<file path="config.mk">
export PLATFORM = ihp-sg13g2
export DESIGN_NAME = sha1_round_ctrl_flat
export DESIGN_NICKNAME = d
export VERILOG_FILES = /design/src/rtl/sha1_round_ctrl_if.sv /design/src/rtl/sha1_round_ctrl.sv /design/src/flat_wrapper.sv
export SDC_FILE = /design/constraint.sdc
export NUM_CORES = 1
export LEC_CHECK = 0
export ABC_CLOCK_PERIOD_IN_PS = 3750
export BUFFER_PORTS_ARGS = -buffer_cell sg13g2_buf_2
export CAP_MARGIN = 20
export CORE_MARGIN = 17
export CORE_UTILIZATION = 60
export CTS_BUF_LIST = sg13g2_buf_2 sg13g2_buf_4 sg13g2_buf_8
export DETAILED_ROUTE_END_ITERATION = 12
export HOLD_SLACK_MARGIN = 0.15
export PLACE_DENSITY = 0.93
export SLEW_MARGIN = 20
export SYNTH_ARGS = -nofsm -noshare
export SYNTH_HDL_FRONTEND = slang
export SYNTH_SLANG_ARGS = --single-unit
</file>
<file path="constraint.sdc">
create_clock -name wb_clk_i -period 3.75 [get_ports wb_clk_i]
set_input_delay 0.375 -clock wb_clk_i [delete_from_list [all_inputs] [get_ports wb_clk_i]]
set_output_delay 0.375 -clock wb_clk_i [all_outputs]
set_load 0.01 [all_outputs]
</file>
<file path="src/rtl/sha1_round_ctrl_if.sv">
// Handshake/bus bundle between the Wishbone loader side and the SHA-1 round sequencer.
// The master modport is the loader/datapath side; the slave modport is the sequencer.
interface sha1_round_ctrl_if;
    logic         start;
    logic         abort;
    logic [511:0] msg_block;
    logic         round_ready;
    logic         round_valid;
    logic [6:0]   round_idx;
    logic [31:0]  w_t;
    logic [31:0]  k_t;
    logic [1:0]   f_sel;
    logic         add_final;
    logic         busy;
    logic         done;
    logic         aborted;

    modport master (
        output start, abort, msg_block, round_ready,
        input  round_valid, round_idx, w_t, k_t, f_sel, add_final, busy, done, aborted
    );

    modport slave (
        input  start, abort, msg_block, round_ready,
        output round_valid, round_idx, w_t, k_t, f_sel, add_final, busy, done, aborted
    );
endinterface

</file>
<file path="src/rtl/sha1_round_ctrl.sv">
// SHA-1 round sequencer: walks rounds 0..79 over a 16-word sliding schedule window,
// then issues the final hash add and a done pulse. All outputs are registered.
module sha1_round_ctrl (
    input  logic             wb_clk_i,
    input  logic             reset_n,
    sha1_round_ctrl_if.slave bus
);
    typedef enum logic [1:0] {IDLE, ROUND, FINAL} state_t;

    state_t      state;
    logic [6:0]  t;
    logic [31:0] win [16];
    logic [31:0] mix;
    logic [31:0] w_new;
    logic [6:0]  t_next;

    function automatic logic [31:0] k_of(input logic [6:0] r);
        if (r < 7'd20)      return 32'h5A827999;
        else if (r < 7'd40) return 32'h6ED9EBA1;
        else if (r < 7'd60) return 32'h8F1BBCDC;
        else                return 32'hCA62C1D6;
    endfunction

    function automatic logic [1:0] f_of(input logic [6:0] r);
        if (r < 7'd20)      return 2'd0;
        else if (r < 7'd40) return 2'd1;
        else if (r < 7'd60) return 2'd2;
        else                return 2'd3;
    endfunction

    // W[t+16] from the window holding W[t..t+15]
    always_comb begin
        mix    = win[13] ^ win[8] ^ win[2] ^ win[0];
        w_new  = {mix[30:0], mix[31]};
        t_next = t + 7'd1;
    end

    always_ff @(posedge wb_clk_i) begin
        if (!reset_n) begin
            state           <= IDLE;
            t               <= '0;
            for (int unsigned j = 0; j < 16; j++) win[j] <= '0;
            bus.round_valid <= 1'b0;
            bus.round_idx   <= '0;
            bus.w_t         <= '0;
            bus.k_t         <= '0;
            bus.f_sel       <= '0;
            bus.add_final   <= 1'b0;
            bus.busy        <= 1'b0;
            bus.done        <= 1'b0;
            bus.aborted     <= 1'b0;
        end else begin
            bus.done      <= 1'b0;
            bus.aborted   <= 1'b0;
            bus.add_final <= 1'b0;
            case (state)
                IDLE: begin
                    if (bus.start && !bus.abort) begin
                        for (int unsigned j = 0; j < 16; j++) win[j] <= bus.msg_block[32*j +: 32];
                        t               <= '0;
                        state           <= ROUND;
                        bus.round_valid <= 1'b1;
                        bus.round_idx   <= '0;
                        bus.w_t         <= bus.msg_block[31:0];
                        bus.k_t         <= k_of(7'd0);
                        bus.f_sel       <= f_of(7'd0);
                        bus.busy        <= 1'b1;
                    end
                end
                ROUND: begin
                    if (bus.abort) begin
                        state           <= IDLE;
                        bus.aborted     <= 1'b1;
                        bus.busy        <= 1'b0;
                        bus.round_valid <= 1'b0;
                        bus.round_idx   <= '0;
                        bus.w_t         <= '0;
                        bus.k_t         <= '0;
                        bus.f_sel       <= '0;
                    end else if (bus.round_ready) begin
                        for (int unsigned j = 0; j < 15; j++) win[j] <= win[j+1];
                        win[15] <= w_new;
                        if (t == 7'd79) begin
                            state           <= FINAL;
                            bus.add_final   <= 1'b1;
                            bus.round_valid <= 1'b0;
                            bus.round_idx   <= '0;
                            bus.w_t         <= '0;
                            bus.k_t         <= '0;
                            bus.f_sel       <= '0;
                        end else begin
                            t             <= t_next;
                            bus.round_idx <= t_next;
                            bus.w_t       <= win[1];
                            bus.k_t       <= k_of(t_next);
                            bus.f_sel     <= f_of(t_next);
                        end
                    end
                end
                FINAL: begin
                    state    <= IDLE;
                    bus.busy <= 1'b0;
                    if (bus.abort) bus.aborted <= 1'b1;
                    else           bus.done    <= 1'b1;
                end
                default: state <= IDLE;
            endcase
        end
    end
endmodule

</file>
<file path="src/flat_wrapper.sv">
// flat-port wrapper written by rule: the top's interface ports become plain ports
module sha1_round_ctrl_flat 
  (wb_clk_i, reset_n, bus_start, bus_abort, bus_msg_block, bus_round_ready, bus_round_valid, bus_round_idx, bus_w_t, bus_k_t, bus_f_sel, bus_add_final, bus_busy, bus_done, bus_aborted);
  sha1_round_ctrl_if bus_i ();
  input  logic wb_clk_i;
  input  logic reset_n;
  input wire logic [$bits(bus_i.start)-1:0] bus_start;
  input wire logic [$bits(bus_i.abort)-1:0] bus_abort;
  input wire logic [$bits(bus_i.msg_block)-1:0] bus_msg_block;
  input wire logic [$bits(bus_i.round_ready)-1:0] bus_round_ready;
  output wire logic [$bits(bus_i.round_valid)-1:0] bus_round_valid;
  output wire logic [$bits(bus_i.round_idx)-1:0] bus_round_idx;
  output wire logic [$bits(bus_i.w_t)-1:0] bus_w_t;
  output wire logic [$bits(bus_i.k_t)-1:0] bus_k_t;
  output wire logic [$bits(bus_i.f_sel)-1:0] bus_f_sel;
  output wire logic [$bits(bus_i.add_final)-1:0] bus_add_final;
  output wire logic [$bits(bus_i.busy)-1:0] bus_busy;
  output wire logic [$bits(bus_i.done)-1:0] bus_done;
  output wire logic [$bits(bus_i.aborted)-1:0] bus_aborted;
  assign bus_i.start = bus_start;
  assign bus_i.abort = bus_abort;
  assign bus_i.msg_block = bus_msg_block;
  assign bus_i.round_ready = bus_round_ready;
  assign bus_round_valid = bus_i.round_valid;
  assign bus_round_idx = bus_i.round_idx;
  assign bus_w_t = bus_i.w_t;
  assign bus_k_t = bus_i.k_t;
  assign bus_f_sel = bus_i.f_sel;
  assign bus_add_final = bus_i.add_final;
  assign bus_busy = bus_i.busy;
  assign bus_done = bus_i.done;
  assign bus_aborted = bus_i.aborted;
  sha1_round_ctrl u_core (.wb_clk_i(wb_clk_i), .reset_n(reset_n), .bus(bus_i));
endmodule
</file>
==> qor.yml, run 1 <==
floorplan:
  dieArea_sq_mm: 0.108
  core_sq_mm: 0.0855
  io_pins: 595
  chipWidth_um: 328
  rows: 77
  initial_core_util_pct: 60.9
  num_tap_cells: 0
  die_h_um: 328
placement:
  dp_cells: 3973
  dp_hpwl_um: 109000
  io_buffers: 593
  gp_congestion: 0.603
  post-place-ws_ns: 1.35
clock_tree:
  holdBufCountCts: 0
  numCtsBuffers: 90
  max-clock-path-buffers: 3
  cts_tree: "built"
  cts_root_buffer: "buf_8"
  path_clk_slew_ns: 0.03
  cts_resized: 0
  clkLatencyLatePin_ns: 0.37
  postCtsSetupBuffers: 0
  htree_num_levels: 4
  clkSinkCount: 579
drt:
  drtIter0Drc: 2098
  vias: 24900
  wl_per_cell_um: 33.3
  final_antenna_net_count: 0
  detail_route.vias_per_cell: 6.12
  dr.pass1.iters: 5
  drcViolationCount: 0
  wirelength_um: 135000
worst_hold_path:
  hold_class: "in -> reg"
final_layout:
  final_cell_mix: "buf_2 (613), dfrbpq_1 (579), tiehi (579)"
  final_layout_size_suffix_gt1_share_pct: 17.8
  regArea_sq_mm: 0.0284
  nFillCells: 3337
  multi_input_area_sq_mm: 0.0184
  antenna_cells: 0
  final_nets: 4582
  fin_cells: 4071
  final_common_cell: "buf_2"
  syn2layout_area_growth_pct: 22.2
worst_setup_path:
  r2r_start: "u_core.state[1]"
  startpoint_type: "flop"
  r2r_slack_ns: 1.59
  r2r_end: "u_core.win[9][23]"
  crit_end: "u_core.win[9][23]"
  critical_path.startpoint: "u_core.state[1]"
  crit_arrival_ns: 2.39
  worst-r2r-cell-count: 10
  critPathRequiredTime_ns: 3.98
  critPathCaptureType: "flop"
  critPathMaxFanout: 8
  path_class: "reg -> reg"
timing:
  fin_hold_ws_ns: 0.224
  rsz0062_at_grt: "false"
  relSlewSlack_pct: 78.4
  fin_ws_ns: 1.59
  tightestPinTransition_ns: 0.543
  min_period_over_period_pct: 57.7
  period_needed_ns: 2.16
  drv_slew: 0
  hold_viol: 0
  fmax_ghz: 0.462
  finClkSkew_ns: 0.0187
  finalSetupViolations: 0
  fin_tns_setup_ns: 0
  drv_fanout: 1
run:
  drv_cap: 0
grt:
  grt_use_metal2_pct: 40.5
  grt_pass1_vias: 24600
  antenna_found_initial: 0
  grt_util_metal4_pct: 1.77
  metal3_usage_pct: 22.6
  grt-ovfl-total: 0
  grt_max_degree: 17
  grt_pass1_wl_um: 193000
  grt_util_all_layers_pct: 15.7
  top_usage_layer: "Metal2"
synth:
  synth_area_leaders: "dfrbpq_1 (55%), mux2_1 (15%), a22oi_1 (11%)"
  syn_area_sq_mm: 0.0520
  synth-seq-area-share_pct: 54.5
  synthFlopType: "dfrbpq_1"
  syn_area_per_cell_sq_um: 19.1
  syn_inst: 2717
  synth_top_area_share_pct: 54.5
  yosys_warnings: 1
  synth_seq_cells: 579
  yosysUniqueCellTypes: 36
  synth_top_cell_by_area: "dfrbpq_1"
pwr:
  p_switching_uw: 2390
  p_int_uw: 11300
  p_per_area_mw_per_mm2: 215
  p_leak_uw: 1.83
  clkPwrFrac_pct: 25.5
  power.total_uw: 13700
  p_comb_share_pct: 9.1
  p_sw_share_pct: 17.5
  ir_drop_mv: 4.63
  p_seq_share_pct: 65.4
run_status:
  violations: "fanout limit"
  status: "finished, violations left"
## power by group through the flow
| stage | Clock [uW] | Sequential [uW] | Combinational [uW] |
|---|---|---|---|
| 6_report | 3480 | 8940 | 1240 |
| 5_1_grt | 3680 | 8950 | 1340 |
| 4_1_cts | 3460 | 8940 | 1210 |
| 3_5_place_dp | 0 | 9020 | 1190 |
| 3_3_place_gp | 0 | 9010 | 1150 |
| 2_1_floorplan | 0 | 8930 | 797 |
## worst min path at each step
| stage | start | cells after the start | endpoint |
|---|---|---|---|
| after floorplan | u_core.win[10][0] | 2 | u_core.win[9][0] |
| after global placement | u_core.win[10][20] | 2 | u_core.win[9][20] |
| after detailed placement | u_core.win[10][17] | 2 | u_core.win[9][17] |
| after CTS | bus_msg_block[18] | 3 | u_core.bus.w_t[18] |
| after global routing | bus_msg_block[18] | 3 | u_core.bus.w_t[18] |
| final | bus_msg_block[18] | 3 | u_core.bus.w_t[18] |
## registers in the layout (all words and copies together) (netlist names)
name / cells
u_core.bus.k_t: 13
u_core.bus.w_t: 32
u_core.bus.round_idx: 7
u_core.bus.f_sel: 1
u_core.bus.round_valid: 1
u_core.bus.aborted: 1
u_core.bus.add_final: 1
u_core.state: 2
u_core.win: 512
u_core.bus.done: 1
u_core.bus.busy: 1
u_core.t: 7
## worst max-delay path, stage by stage (launching register included)
cell      delay [ns]
dfrbpq_1        0.18
buf_1           0.17
nor4_1          0.13
buf_2           0.10
nor2_1          0.41
buf_1           0.31
buf_1           0.19
buf_1           0.16
buf_1           0.16
a22oi_1         0.10
o21ai_1         0.10
## synthesized netlist by cell type, drive strengths merged, types with 2 or more instances
library cell  instances
buf                 250
nand3b                3
mux2                416
a221oi                3
nor2                 24
xnor2                70
inv                 426
nand4                 3
nor3                  2
or3                   2
or2                   5
dfrbpq              579
and2                  5
nor4                  4
a21oi                58
nand2               115
nand3                12
a22oi               549
o21ai               147
nand2b                3
xor2                 33
and3                  3
## cells by family (layout without fill, tap and decap cells)
kind of cell              after synthesis  in the layout  share of synthesized area, %
AOI/OAI and AO/OA                     758            758                          15.1
buffers and inverters                 676           1452                          10.0
DFF                                   579            579                          54.5
muxes                                 416            416                          14.5
and+or+nand+nor                       183            183                          2.87
xor gates and xnor gates              103            103                          2.87
other                                   2            580                        0.0279
## cell type report
cell class | count | area share, %
multi-input cells | 1460 | 29.0
tie cells | 580 | 6.62
repair buffers | 928 | 12.5
clock inverters | 1 | 0.0171
clock buffers | 97 | 3.60
flip-flops and latches | 579 | 44.6
inverters | 426 | 3.65
## layer usage
layer   up-vias  routed length [um]
Metal5        -                 197
Metal3     1368               53900
Metal2    11500               69900
Metal1    12100                   -
Metal4       26               11500
## metrics by stage
stage | instance area (sq um) | util (%)
floorplan | 56200 | -
global placement | 61300 | 71.6
detailed placement | 61300 | 71.7
CTS | 63600 | 74.3
global route | 63600 | 74.3
finish | 63600 | 74.3
(Power assumes the default switching activity.)
==> run 2: changes to the inputs <==
- ABC_CLOCK_PERIOD_IN_PS: 3750 -> 1900
- CORE_UTILIZATION: 60 -> 52
- PLACE_DENSITY: 0.93 -> 0.86
- clock period: 3.75 -> 1.9 ns (I/O delays scaled with it)
==> qor.yml, run 2 (same netlist as run 1, synthesis figures left out) <==
run_status:
  status: "finished, violations left"  # unchanged
  violations: "fanout limit, setup timing"  # was fanout limit
final_layout:
  final_common_cell: "buf_2"  # unchanged
  reg_top3: "u_core.win x512, u_core.bus.w_t x32, u_core.bus.k_t x13"  # unchanged
  multi_input_area_sq_mm: 0.0184  # about the same
  top_register: "u_core.win"  # unchanged
  syn2layout_area_growth_pct: 39.4  # was 22.2%
  final_layout_size_suffix_gt1_share_pct: 16.9  # was 17.8%
  regArea_sq_mm: 0.0284  # about the same
  nFillCells: 3755  # was 3337
  largest_register_ffs: 512  # unchanged
  fin_cells: 4612  # was 4071
  final_nets: 5119  # was 4582
  final_cell_mix: "buf_2 (642), tiehi (579), dfrbpq_1 (578)"  # was buf_2 (613), dfrbpq_1 (579), tiehi (579)
placement:
  post-place-ws_ns: 0.179  # was 1.35 ns
  io_buffers: 593  # unchanged
  gp_congestion: 0.590  # was 0.603
  dp_cells: 3993  # was 3973
  dp_hpwl_um: 111000  # was 109000 um
worst_setup_path:
  path_class: "in -> reg"  # was reg -> reg
  crit_end: "u_core.win[0][26]"  # was u_core.win[9][23]
  r2r_start: "u_core.state[1]"  # unchanged
  worst-r2r-cell-count: 9  # was 10
  r2r_slack_ns: 0.06  # was 1.59 ns
  startpoint_type: "input port"  # was flop
  critPathCaptureType: "flop"  # unchanged
  critical_path.startpoint: "bus_abort"  # was u_core.state[1]
  crit_arrival_ns: 2.19  # was 2.39 ns
  critPathMaxFanout: 8  # unchanged
  critPathRequiredTime_ns: 2.18  # was 3.98 ns
  r2r_end: "u_core.win[0][26]"  # was u_core.win[9][23]
clock_tree:
  numCtsBuffers: 90  # unchanged
  cts_tree: "built"  # unchanged
  clkSinkCount: 579  # unchanged
  max-clock-path-buffers: 3  # unchanged
  cts_root_buffer: "buf_8"  # unchanged
  postCtsSetupBuffers: 0  # unchanged
  htree_num_levels: 4  # unchanged
  clkLatencyLatePin_ns: 0.41  # was 0.37 ns
  path_clk_slew_ns: 0.03  # about the same
pwr:
  ir_drop_mv: 11.8  # was 4.63 mV
  p_per_area_mw_per_mm2: 390  # was 215 mW/mm^2
  p_leak_uw: 2.32  # was 1.83 uW
floorplan:
  core_sq_mm: 0.0991  # was 0.0855 sq mm
  dieArea_sq_mm: 0.123  # was 0.108 sq mm
  num_tap_cells: 0  # unchanged
  initial_core_util_pct: 52.5  # was 60.9%
  rows: 83  # was 77
  chipWidth_um: 350  # was 328 um
  io_pins: 595  # unchanged
  die_h_um: 350  # was 328 um
grt:
  grt_pass1_vias: 29100  # was 24600
  grt_pass1_wl_um: 252000  # was 193000 um
  grt_max_degree: 17  # unchanged
  grt-ovfl-total: 0  # unchanged
  antenna_found_initial: 4  # was 0
  grt_util_all_layers_pct: 18.6  # was 15.7%
timing:
  fmax_ghz: 0.523
  drv_slew: 0  # unchanged
  min_period_over_period_pct: 101
  fin_ws_ns: -0.0125  # was 1.59 ns
  drv_fanout: 1  # unchanged
  finalSetupViolations: 1  # was 0
  relSlewSlack_pct: 82.9  # was 78.4%
  finClkSkew_ns: 0.0390  # was 0.0187 ns
  tightestPinTransition_ns: 0.429  # was 0.543 ns
  hold_viol: 0  # unchanged
  period_needed_ns: 1.91
  fin_hold_ws_ns: 0.293  # was 0.224 ns
drt:
  detail_route.vias_per_cell: 6.57  # was 6.12
  dr.pass1.iters: 5  # unchanged
  drtIter0Drc: 3307  # was 2098
  wirelength_um: 181000  # was 135000 um
  drcViolationCount: 0  # unchanged
  final_antenna_net_count: 0  # unchanged
  wl_per_cell_um: 39.3  # was 33.3 um
  vias: 30300  # was 24900
run:
  drv_cap: 0  # unchanged
worst_hold_path:
  hold_class: "reg -> reg"  # was in -> reg
-- run 2: changes by cell type in the layout (fill, tap and decap cells not counted), moves of 3 or more --
cell           previous run  this run
dlygate4sd3_1             0       517
buf_1                   308       274
buf_2                   613       642
buf_4                     2        16
buf_8                   102       112
antennanp                 0         3
-- run 2: area by class of cell --
| cell class | count | area share [%] |
|---|---|---|
| inverters | 426 | 3.20 |
| clock inverters | 2 | 0.0225 |
| clock buffers | 97 | 3.15 |
| tie cells | 580 | 5.80 |
| flip-flops and latches | 579 | 39.1 |
| multi-input cells | 1460 | 25.4 |
| diodes | 3 | 0.0225 |
| repair buffers | 1465 | 23.3 |
-- run 2: layer usage --
metal,vias up,track usage [%],wire [um]
Metal5,-,0.00557,368
Metal3,2751,22.7,62600
Metal1,13100,-,-
Metal2,14300,46.7,86200
Metal4,75,8.06,32000
-- run 2: worst max-delay path: stages --
cell           delay (ns)
dlygate4sd3_1        0.37
buf_2                0.13
nor4_2               0.22
buf_8                0.16
buf_8                0.10
buf_8                0.09
buf_2                0.12
buf_1                0.17
a22oi_1              0.11
o21ai_1              0.12
dlygate4sd3_1        0.41
-- run 2: through the flow --
stage	power (uW)	instance area (sq um)	setup TNS [ns]	utilization, %
final	28300	72500	-0.0125	73.2
after global routing	28900	72500	-0.0262	73.2
after CTS	27600	72500	0	73.2
after detailed placement	20200	61800	0	62.3
after global placement	20100	61800	0	62.3
after floorplan	19200	56200	0	-
-- run 2: worst min path at each step --
| stage | from | to | slack, ns | depth (start not counted) |
|---|---|---|---|---|
| CTS | u_core.win[9][31] | u_core.win[8][31] | 0.29 | 2 |
| detailed placement | u_core.win[9][26] | u_core.win[8][26] | 0.28 | 2 |
| global route | u_core.win[6][0] | u_core.win[5][0] | 0.20 | 2 |
| floorplan | u_core.win[10][0] | u_core.win[9][0] | 0.26 | 2 |
| finish | u_core.win[10][31] | u_core.win[9][31] | 0.29 | 2 |
| global placement | u_core.win[10][30] | u_core.win[9][30] | 0.27 | 2 |
-- run 2: power by group --
part,switching [uW],internal [uW]
combinational,1600,1790
sequential,387,17300
clock,3460,3770
total,5450,22800
-- run 2: repair_timing --
action	4_1_cts	5_1_grt
hold endpoints to repair	554	0
endpoints found under the setup margin	0	65
hold buffers	517	0
resized for setup	0	2
==> run 3: changes to the inputs <==
- SETUP_SLACK_MARGIN: not set -> 0.05
==> qor.yml, run 3 (same netlist as run 1, synthesis figures left out) <==
drt:
  dr.pass1.iters: 5  # unchanged
  detail_route.vias_per_cell: 6.59  # was 6.57
  wl_per_cell_um: 39.3  # about the same
  wirelength_um: 181000  # about the same
  drcViolationCount: 0  # unchanged
  final_antenna_net_count: 0  # unchanged
  drtIter0Drc: 3187  # was 3307
  vias: 30400  # was 30300
grt:
  grt_util_metal4_pct: 8.06  # unchanged
  grt-ovfl-total: 0  # unchanged
  grt_pass1_vias: 29100  # unchanged
  grt_use_metal2_pct: 46.7  # unchanged
  grt_max_degree: 17  # unchanged
  grt_pass1_wl_um: 252000  # unchanged
  metal3_usage_pct: 22.7  # unchanged
  antenna_found_initial: 4  # unchanged
  top_usage_layer: "Metal2"  # unchanged
  grt_util_all_layers_pct: 18.6  # unchanged
clock_tree:
  path_clk_slew_ns: 0.03  # about the same
  clkSinkCount: 579  # unchanged
  cts_root_buffer: "buf_8"  # unchanged
  max-clock-path-buffers: 3  # unchanged
  numCtsBuffers: 90  # unchanged
  cts_tree: "built"  # unchanged
  clkLatencyLatePin_ns: 0.41  # about the same
  htree_num_levels: 4  # unchanged
worst_setup_path:
  r2r_end: "u_core.win[0][26]"  # unchanged
  worst-r2r-cell-count: 9  # unchanged
  r2r_slack_ns: 0.11  # was 0.06 ns
  path_class: "in -> reg"  # unchanged
  crit_arrival_ns: 2.14  # was 2.19 ns
  critPathRequiredTime_ns: 2.17  # was 2.18 ns
  startpoint_type: "input port"  # unchanged
  critPathCaptureType: "flop"  # unchanged
  critPathMaxFanout: 8  # unchanged
  r2r_start: "u_core.state[1]"  # unchanged
timing:
  finClkSkew_ns: 0.0424  # was 0.0390 ns
  drv_slew: 0  # unchanged
  fmax_ghz: 0.537  # was 0.523 GHz
  hold_viol: 0  # unchanged
  tightestPinTransition_ns: 0.412  # was 0.429 ns
  min_period_over_period_pct: 98.1  # was 101%
  period_needed_ns: 1.86  # was 1.91 ns
  fin_tns_setup_ns: 0  # was -0.0125 ns
  relSlewSlack_pct: 83.6  # was 82.9%
  drv_fanout: 1  # unchanged
  finalSetupViolations: 0  # was 1
  rsz0062_at_grt: "true"
final_layout:
  reg_top3: "u_core.win x512, u_core.bus.w_t x32, u_core.bus.k_t x13"  # unchanged
  fin_cells: 4618  # was 4612
  syn2layout_area_growth_pct: 39.6  # was 39.4%
  final_cell_mix: "buf_2 (646), tiehi (579), dfrbpq_1 (578)"  # was buf_2 (642), tiehi (579), dfrbpq_1 (578)
  largest_register_ffs: 512  # unchanged
  top_register: "u_core.win"  # unchanged
  final_layout_size_suffix_gt1_share_pct: 17.1  # was 16.9%
  final_nets: 5125  # was 5119
  final_common_cell: "buf_2"  # unchanged
floorplan:
  rows: 83  # unchanged
  num_tap_cells: 0  # unchanged
  die_h_um: 350  # unchanged
  chipWidth_um: 350  # unchanged
  io_pins: 595  # unchanged
  initial_core_util_pct: 52.5  # unchanged
  dieArea_sq_mm: 0.123  # unchanged
  core_sq_mm: 0.0991  # unchanged
worst_hold_path:
  hold_class: "reg -> reg"  # unchanged
  min_to: "u_core.win[8][25]"  # was u_core.win[9][31]
  min_from: "u_core.win[9][25]"  # was u_core.win[10][31]
  whs_path_depth: 2  # unchanged
pwr:
  ir_drop_mv: 11.8  # about the same
  p_seq_share_pct: 62.4  # was 62.5%
  p_leak_uw: 2.32  # about the same
  p_comb_share_pct: 12.0  # about the same
  p_sw_share_pct: 19.3  # about the same
  p_int_uw: 22800  # about the same
  clkPwrFrac_pct: 25.6  # about the same
  p_per_area_mw_per_mm2: 390  # about the same
  p_switching_uw: 5450  # about the same
run_status:
  status: "finished, violations left"  # unchanged
  violations: "fanout limit"  # was fanout limit, setup timing
placement:
  dp_hpwl_um: 111000  # unchanged
  dp_cells: 3993  # unchanged
  io_buffers: 593  # unchanged
  gp_congestion: 0.590  # unchanged
run:
  drv_cap: 0  # unchanged
[run 3: cell count changes in the layout (fill, tap and decap cells not counted)]
| cell | change |
|---|---|
| buf_2 | +4 |
| buf_8 | +2 |
| buf_1 | -1 |
| buf_4 | +1 |
[run 3: final cells by class]
cell class,count,area (sq um)
diodes,3,16.3
clock buffers,97,2290
clock inverters,2,16.3
fillers,3739,26500
inverters,426,2320
multi-input cells,1460,18400
flip-flops and latches,579,28400
tie cells,580,4210
repair buffers,1471,17000
[run 3: critical path, cell delays in order]
cell and delay, ns:
dlygate4sd3_1 0.38, buf_2 0.13, nor4_2 0.22, buf_8 0.17, buf_8 0.10, buf_8 0.09
buf_2 0.12, buf_2 0.13, a22oi_1 0.09, o21ai_1 0.11, dlygate4sd3_1 0.40
[run 3: power groups by stage]
stage          registers (uW)  clock network [uW]  logic (uW)
6_report                17700                7230        3390
5_1_grt                 17700                7590        3580
4_1_cts                 17600                6900        3100
3_5_place_dp            17800                   0        2400
3_3_place_gp            17800                   0        2340
2_1_floorplan           17600                   0        1570
[run 3: through the flow]
step	util, %	worst slack, ns	hold slack [ns]	total power, uW	area, sq um
global placement	62.3	0.251	0.267	20100	61800
global route	73.3	0.0265	0.202	28900	72600
finish	73.3	0.0368	0.290	28300	72600
CTS	73.2	0.0648	0.289	27600	72500
detailed placement	62.3	0.179	0.277	20200	61800
floorplan	-	0.690	0.262	19200	56200
[run 3: worst max-delay path by stage]
stage / slack (ns) / endpoint / from
after global placement: 0.25 / u_core.win[15][9] / bus_abort
final: 0.04 / u_core.win[0][26] / bus_abort
after detailed placement: 0.18 / u_core.win[13][30] / bus_abort
after CTS: 0.06 / u_core.win[0][26] / u_core.state[0]
after global routing: 0.03 / u_core.win[0][26] / u_core.state[1]
after floorplan: 0.69 / u_core.win[3][0] / bus_abort
[run 3: what timing repair did]
item	CTS	global route
setup endpoints to repair	0	136
hold buffers	517	0
setup buffers	0	6
endpoints found under the hold margin	554	0
resized for setup	0	7
[run 3: layer usage]
metal / wire [um] / part of all wire [%]
Metal2: 85500 / 47
Metal3: 62500 / 34
Metal4: 32900 / 18
Metal5: 397 / 0.22
